$ cat config.mk
export PLATFORM = ihp-sg13g2
export DESIGN_NAME = mem_write_ctrl
export DESIGN_NICKNAME = d
export VERILOG_FILES = /design/src/rtl/mem_ctrl_pkg.sv /design/src/rtl/mem_sweep_counter.sv /design/src/rtl/mem_write_ctrl.sv
export SDC_FILE = /design/constraint.sdc
export NUM_CORES = 1
export LEC_CHECK = 0
export ABC_CLOCK_PERIOD_IN_PS = 4000
export BUFFER_PORTS_ARGS = -buffer_cell sg13g2_buf_1
export CAP_MARGIN = 20
export CORE_AREA = 20 20 135 104
export DETAILED_ROUTE_END_ITERATION = 6
export DIE_AREA = 0 0 155 124
export GPL_TIMING_DRIVEN = 0
export PLACE_DENSITY = 0.77
export SLEW_MARGIN = 20
export SYNTH_ARGS = -nofsm -noshare
export SYNTH_HDL_FRONTEND = slang
export SYNTH_HIERARCHICAL = 1
export SYNTH_SLANG_ARGS = --single-unit
$ cat constraint.sdc
create_clock -name clk -period 4 [get_ports clk]
set_input_delay 0.8 -clock clk [delete_from_list [all_inputs] [get_ports clk]]
set_output_delay 0.8 -clock clk [all_outputs]
set_load 0.01 [all_outputs]
$ cat src/rtl/mem_ctrl_pkg.sv
// Shared definitions for the data_memory write-side sequencer.
package mem_ctrl_pkg;

    localparam logic [1:0] OP_WRITE = 2'b00;
    localparam logic [1:0] OP_ADD   = 2'b01;
    localparam logic [1:0] OP_CLEAR = 2'b10;
    localparam logic [1:0] OP_NOP   = 2'b11;

    typedef enum logic {
        IDLE  = 1'b0,
        SWEEP = 1'b1
    } state_t;

endpackage

$ cat src/rtl/mem_sweep_counter.sv
// Sweep address counter: restarts at 0 on start, counts while enabled,
// and parks at DEPTH-1 so no out-of-range address is ever produced.
module mem_sweep_counter
    import mem_ctrl_pkg::*;
#(
    parameter int DEPTH = 64,
    parameter int AW    = $clog2(DEPTH)
) (
    input  logic          clk,
    input  logic          rst_n,
    input  logic          start,
    input  logic          en,
    output logic [AW-1:0] cnt,
    output logic          at_tc
);

    localparam logic [AW-1:0] TC = AW'(DEPTH - 1);

    logic [AW-1:0] cnt_q;
    logic [AW-1:0] cnt_d;

    always_comb begin
        cnt_d = cnt_q;
        if (start) begin
            cnt_d = '0;
        end else if (en && (cnt_q != TC)) begin
            cnt_d = cnt_q + 1'b1;
        end
    end

    always_ff @(posedge clk) begin
        if (!rst_n) begin
            cnt_q <= '0;
        end else begin
            cnt_q <= cnt_d;
        end
    end

    assign cnt   = cnt_q;
    assign at_tc = (cnt_q == TC);

endmodule

$ cat src/rtl/mem_write_ctrl.sv
// Write-side sequencer for data_memory: WRITE / ADD (read-modify-write) /
// CLEAR_ALL requests, plus a pass-through read channel sharing the read port.
//
// state | meaning
// IDLE  | accepting requests; issue stage may hold a WRITE/ADD being written
// SWEEP | writing CLEAR_VALUE to addresses 0..DEPTH-1, requests stalled
module mem_write_ctrl
    import mem_ctrl_pkg::*;
#(
    parameter int              SIZE           = 16,
    parameter int              DEPTH          = 64,
    parameter logic [SIZE-1:0] CLEAR_VALUE    = '0,
    parameter bit              CLEAR_ON_RESET = 1'b1
) (
    input  logic                     clk,
    input  logic                     rst_n,
    input  logic                     req_valid,
    output logic                     req_ready,
    input  logic [1:0]               req_op,
    input  logic [$clog2(DEPTH)-1:0] req_addr,
    input  logic [SIZE-1:0]          req_data,
    output logic [$clog2(DEPTH)-1:0] mem_waddr,
    output logic [SIZE-1:0]          mem_write_data,
    output logic                     mem_write_en,
    output logic [$clog2(DEPTH)-1:0] mem_raddr,
    input  logic [SIZE-1:0]          mem_read_data,
    input  logic [$clog2(DEPTH)-1:0] rd_addr,
    output logic [SIZE-1:0]          rd_data,
    output logic                     rd_valid,
    output logic                     busy,
    output logic                     clear_done
);

    localparam int AW = $clog2(DEPTH);

    state_t          state_q, state_d;
    logic            iss_valid_q, iss_valid_d;
    logic [1:0]      iss_op_q, iss_op_d;
    logic [AW-1:0]   iss_addr_q, iss_addr_d;
    logic [SIZE-1:0] iss_data_q, iss_data_d;

    logic            sweep_start;
    logic            sweeping;
    logic            sweep_tc;
    logic [AW-1:0]   sweep_addr;
    logic            iss_add;
    logic            accept;

    assign req_ready = (state_q == IDLE);
    assign accept    = req_valid && req_ready;
    assign sweeping  = (state_q == SWEEP);
    assign iss_add   = iss_valid_q && (iss_op_q == OP_ADD);

    always_comb begin
        state_d     = state_q;
        iss_valid_d = 1'b0;
        iss_op_d    = iss_op_q;
        iss_addr_d  = iss_addr_q;
        iss_data_d  = iss_data_q;
        sweep_start = 1'b0;
        case (state_q)
            IDLE: begin
                if (accept) begin
                    case (req_op)
                        OP_WRITE, OP_ADD: begin
                            iss_valid_d = 1'b1;
                            iss_op_d    = req_op;
                            iss_addr_d  = req_addr;
                            iss_data_d  = req_data;
                        end
                        OP_CLEAR: begin
                            state_d     = SWEEP;
                            sweep_start = 1'b1;
                        end
                        default: ;
                    endcase
                end
            end
            SWEEP: begin
                if (sweep_tc) begin
                    state_d = IDLE;
                end
            end
            default: state_d = IDLE;
        endcase
    end

    always_ff @(posedge clk) begin
        if (!rst_n) begin
            state_q     <= CLEAR_ON_RESET ? SWEEP : IDLE;
            iss_valid_q <= 1'b0;
            iss_op_q    <= OP_NOP;
            iss_addr_q  <= '0;
            iss_data_q  <= '0;
        end else begin
            state_q     <= state_d;
            iss_valid_q <= iss_valid_d;
            iss_op_q    <= iss_op_d;
            iss_addr_q  <= iss_addr_d;
            iss_data_q  <= iss_data_d;
        end
    end

    mem_sweep_counter #(
        .DEPTH (DEPTH),
        .AW    (AW)
    ) u_sweep_counter (
        .clk   (clk),
        .rst_n (rst_n),
        .start (sweep_start),
        .en    (sweeping),
        .cnt   (sweep_addr),
        .at_tc (sweep_tc)
    );

    // Sweep and issue stage never overlap: a CLEAR is only accepted in IDLE
    // and leaves the issue stage empty.
    always_comb begin
        mem_write_en   = sweeping || iss_valid_q;
        mem_waddr      = sweeping ? sweep_addr : iss_addr_q;
        mem_write_data = iss_data_q;
        if (sweeping) begin
            mem_write_data = CLEAR_VALUE;
        end else if (iss_add) begin
            mem_write_data = mem_read_data + iss_data_q;
        end
    end

    assign mem_raddr  = iss_add ? iss_addr_q : rd_addr;
    assign rd_data    = mem_read_data;
    assign rd_valid   = !iss_add;
    assign busy       = sweeping || iss_valid_q;
    assign clear_done = sweeping && sweep_tc;

endmodule

======== After elaboration in Yosys (flattened, before gate mapping) ========
Cells that the tools add are included.
Widths: inputs -> output; s select.
word-level totals
  output and inout bits ................... 49
  register bits ........................... 32
operators by class
  eq/ne operators ......................... 5
  reductions and logical operators ........ 11
  multiplexer cells ....................... 10
  bitwise logic cells ..................... 3
  add/sub/neg operators ................... 2
operators with widths
  kind                 number
  $mux 16              2
  $add 16x16->16       1
  $mux 6               2
  $add 6x1->6 const B  1
  $eq 6x6->1 const B   1
  $ne 6x6->1 const B   1
  $mux 1               5
  $eq 2x1->1 const B   2
  $logic_and 1x1->1    4
  $reduce_or 2->1      2
  $not 1->1            3
  $reduce_and 3->1     1
  $reduce_or 3->1      1
  $eq 2x2->1 const B   1
  $logic_not 2->1      1
  $pmux 1 s2           1
  $logic_not 1->1      1
  $logic_or 1x1->1     1

======== Longest topological paths before layout ========
  word-level depth ........................ 5
  depth in mapped cells ................... 10
  gate-level depth less buffers ........... 10

======== By module ========
The synthesis kept the hierarchy.
modules (own cells, without submodules)
  module             times used  cells each  area an instance (um^2)
  mem_write_ctrl     1           280         3962.5
  mem_sweep_counter  1           33          549.8

======== Worst setup path after synthesis ========
No wires, ideal clock.
  path kind ............................... input -> output
  start ................................... in mem_read_data[1]
  end ..................................... out mem_write_data[15]
  stages on the path ...................... 10
  data arrival time ....................... 2.140 ns
  data required time ...................... 3.200 ns
  slack ................................... 1.060 ns
  buffers on the path ..................... 0
  path through ............................ a22oi_1 -> nor3_1 -> o21ai_1 -> nand4_1 -> a21oi_2 -> nor3_2 -> nor3_2 -> mux2_1 -> o21ai_1 -> mux2_1
on the way
  cells in the longest elaborated chain, start to end .. 3
ends and longest elaborated chain
  what            line                   source
  from (decl)     mem_write_ctrl.sv:26   input logic [SIZE-1:0] mem_read_data,
  $add 16x16->16  mem_write_ctrl.sv:125  mem_write_data = mem_read_data + iss_data_q;
  $mux 16         mem_write_ctrl.sv:124  end else if (iss_add) begin
  $mux 16         mem_write_ctrl.sv:122  if (sweeping) begin
  to (decl)       mem_write_ctrl.sv:23   output logic [SIZE-1:0] mem_write_data,
No other way between the ends.

======== Worst setup path after layout ========
Same ends and word-level chain as after synthesis.

==> flow_metrics.env <==
export IMPL_post_cts_resize_count=0
export IMPL_worst_setup_path_start_kind="primary input"
export IMPL_main_combinational_cell_family_by_area_after_synthesis="simple AND/OR/NAND/NOR gates"
export IMPL_gp_congestion=0.534
export IMPL_drv_cap=0
export IMPL_wirelength_per_cell_microns=23.9
export IMPL_htreeDepth=3
export IMPL_final_slew_viol_count=0
export IMPL_regToRegSetupSlack_ps=2150
export IMPL_setup_tns_ps=0
export IMPL_max_slew_margin_rel=0.896
export IMPL_port_buffers=97
export IMPL_hold_path_class="reg2reg"
export IMPL_final_cell_area_sq_mm=0.00563
export IMPL_criticalPathCategory="in2out"
export IMPL_die_width_microns=155
export IMPL_yosys_area_top_type="sg13g2_dfrbpq_1"
export IMPL_gr_usage_metal4=0
export IMPL_post_synth_top_area_share=0.347
export IMPL_globalRoutemetal2Util=0.193
export IMPL_worst_setup_hold_path_clk_slew_ps=40
export IMPL_synth_compound_gate_area_share=0.0949
export IMPL_routed_via_density=5.26
export IMPL_grt_pass1_wl_mm=16.9
export IMPL_worst_path_max_fanout=4
export IMPL_worst_endpoint_arrival_ps=2620
export IMPL_final_number_of_setup_violating_endpoints=0
export IMPL_timing_reg2reg_worst_path_depth=10
export IMPL_run_status="finished clean"
export IMPL_synth_seq_area_share=0.347
export IMPL_core_rowCount=21
export IMPL_core_area_sq_mm=0.00911
export IMPL_cts_sink_count=32
export IMPL_post_placement_worst_setup_slack_ps=617
export IMPL_final_period_minus_worst_setup_slack_ps=3420
export IMPL_layout_worst_path_cycle_share=0.856
export IMPL_cts_tree="built"
export IMPL_grt_pass1_vias=2522
export IMPL_synthMuxAreaShare=0.145
export IMPL_max_stage_delay_cell_worst_path="sg13g2_nand4_1"
export IMPL_globalRoutemetal3Util=0.130
export IMPL_synth_top_cells_by_count="38 x sg13g2_nor2_1, 36 x sg13g2_mux2_1, 32 x sg13g2_dfrbpq_1, 29 x sg13g2_and2_1, 29 x sg13g2_buf_1"
export IMPL_cts_hold_buf=0
export IMPL_synthSimpleGateAreaFrac=0.286
export IMPL_report_final_hold_viol_count=0
export IMPL_power_per_cell_area_mw_per_mm2=115
export IMPL_placedInstanceArea_sq_mm=0.00550
export IMPL_min_delay_worst_endpoint="iss_op_q[1]$_SDFFE_PN1P_"
export IMPL_hold_worst_slack_ps=304
export IMPL_gr_max_usage_layer="Metal2"
export IMPL_number_of_max_fanout_violations_in_the_final_report=0
export IMPL_grt_overflow_total=0
export IMPL_io_pin_count=98
export IMPL_synth_lib_cells_used_distinct=29
export IMPL_crit_path_cell_trace="buf_1 -> a22oi_1 -> nor3_1 -> o21ai_1 -> nand4_1 -> a21oi_2 -> nor3_2 -> nor3_2 -> mux2_1 -> o21ai_1 -> mux2_1 -> buf_1"
export IMPL_grt_max_degree=9
export IMPL_worst_r2r_startpoint="state_q$_SDFF_PN1_"
export IMPL_drtIter0Drc=83
export IMPL_yosys_cell_count_top_type="sg13g2_nor2_1"
export IMPL_antenna_cells_inserted=0
export IMPL_areaGrowthSynthToFinish_pct=24.8
export IMPL_critical_path_max_stage_delay_ps=250
export IMPL_skew_ps=5.09
export IMPL_layoutNonFillerInstCount=458
export IMPL_antenna_found_initial=0
export IMPL_hp_start="iss_op_q[1]$_SDFFE_PN1P_"
export IMPL_nNetsFinal=509
export IMPL_die_height_microns=124
export IMPL_hpwlAfterDp_mm=9.29
export IMPL_drt_drc_violations_left=0
export IMPL_critical_path_top_delay_family="compound AO/OA/AOI/OAI gates"
export IMPL_synthXorXnorAreaFrac=0.0676
export IMPL_worst_skew_pair_late_latency_ps=230
export IMPL_drive_above_1_share=0.0371
export IMPL_design_die_area_sq_mm=0.0192
export IMPL_syn_instance_count=313
export IMPL_antenna_violating_nets_post_route=0
export IMPL_yosys_warnings=4
export IMPL_data_required_time_at_the_worst_endpoint_ps=3200
export IMPL_ys_top_cells_by_area="sg13g2_dfrbpq_1 35%, sg13g2_mux2_1 14%, sg13g2_nor2_1 6.1%, sg13g2_and2_1 5.8%, sg13g2_xnor2_1 4.8%"
export IMPL_ys_seq_elements=32
export IMPL_grt_total_usage=0.0792
export IMPL_cts_repair_timing_setup_buffer_count=0
export IMPL_vias=2407
export IMPL_taps=0
export IMPL_fmax_mhz=292
export IMPL_ys_flop_type="sg13g2_dfrbpq_1"
export IMPL_cp_buffers_inverters=2
export IMPL_floorplan_initialDensity=0.496
export IMPL_finalWirelength_mm=11.0
export IMPL_drt_pass1_iter_count=4
export IMPL_timing_critical_path_to_type="output port"
export IMPL_vdd_ir_drop_max_mv=1.95
export IMPL_rsz_0062_raised_after_global_routing="false"
export IMPL_crit_reg2reg_capture="iss_data_q[3]$_SDFFE_PN0P_"
export IMPL_timing_worst_slew_pin_value_ps=262
export IMPL_hold_path_cell_cnt=2
export IMPL_cts_root_buf="sg13g2_buf_4"
export IMPL_synthesis_area_sq_mm=0.00451
export IMPL_leak_pwr_nw=238
export IMPL_ctsLongestPathBuffers=2
export IMPL_finalWorstSetupSlack_ps=576
export IMPL_placed_cells=449
export IMPL_synthesized_area_divided_by_synthesized_cell_count_sq_um=14.4
export IMPL_number_of_cts_inserted_buffers=9
report_power, final:
part	internal [W]	switching (W)	total, W
Clock	0.0000821	0.0000782	0.000161
Combinational	0.0000224	0.0000310	0.0000534
Sequential	0.000430	0.00000172	0.000432
layer usage:
metal / part of all wire / wire [microns]
Metal5: 0 / 0
Metal4: 0.0098 / 108
Metal3: 0.46 / 5040
Metal2: 0.53 / 5820
state kept, by name (all words and copies together), names as in the netlist:
signal and count:
state_q 1, u_sweep_counter/cnt 6, iss_valid_q 1, iss_op_q 2
iss_data_q 16, iss_addr_q 6
cell type report:
| cell class | instances | area (sq um) |
|---|---|---|
| flip-flops and latches | 32 | 1570 |
| fillers | 512 | 3480 |
| tie cells | 32 | 232 |
| multi-input cells | 242 | 2680 |
| plain buffers | 29 | 210 |
| inverters | 8 | 43.5 |
| repair buffers | 106 | 769 |
| clock buffers | 9 | 131 |
through the flow:
| stage | util | power (W) |
|---|---|---|
| floorplan | - | 0.000462 |
| global placement | 0.597 | 0.000488 |
| detailed placement | 0.604 | 0.000490 |
| CTS | 0.618 | 0.000647 |
| global route | 0.618 | 0.000668 |
| finish | 0.618 | 0.000646 |
worst reg2reg max path: cells and delay by family (launching register included):
| kind | cells | stage delay (ps) |
|---|---|---|
| buffers and inverters | 6 | 1040 |
| AND/OR/NAND/NOR | 3 | 260 |
| multiplexers | 1 | 220 |
| flip-flops | 1 | 220 |
how the worst max path moves through the flow:
stage / start / to / slack [ps] / cells after the start
5_1_grt: mem_read_data[1] / mem_write_data[15] / 470 / 12
4_1_cts: mem_read_data[1] / mem_write_data[15] / 610 / 12
3_5_place_dp: mem_read_data[1] / mem_write_data[15] / 620 / 12
6_report: mem_read_data[1] / mem_write_data[15] / 580 / 12
3_3_place_gp: mem_read_data[1] / mem_write_data[15] / 640 / 12
2_1_floorplan: mem_read_data[1] / mem_write_data[15] / 1060 / 10
cells in the final DEF (no fill, tap or decap), types with 5 or more instances in the layout:
master,instances
sg13g2_inv_1,8
sg13g2_xnor2_1,15
sg13g2_nand2_1,19
sg13g2_and3_1,5
sg13g2_nand3_1,7
sg13g2_o21ai_1,21
sg13g2_buf_4,9
sg13g2_dfrbpq_1,32
sg13g2_nor2b_1,6
sg13g2_buf_1,135
sg13g2_and2_1,29
sg13g2_mux2_1,36
sg13g2_a21oi_1,14
sg13g2_nor2_1,38
sg13g2_nor3_1,13
sg13g2_or2_1,5
sg13g2_tiehi,32
sg13g2_xor2_1,6
cell families (layout without fill, tap and decap cells):
group                  after synthesis  count (layout)
AND/OR/NAND/NOR                    141             141
AO/OA/AOI/OAI                       44              44
buffers and inverters               37             152
flip-flops                          32              32
XOR/XNOR                            21              21
other                                2              32
multiplexers                        36              36
Power figures use the tool's default switching activity.
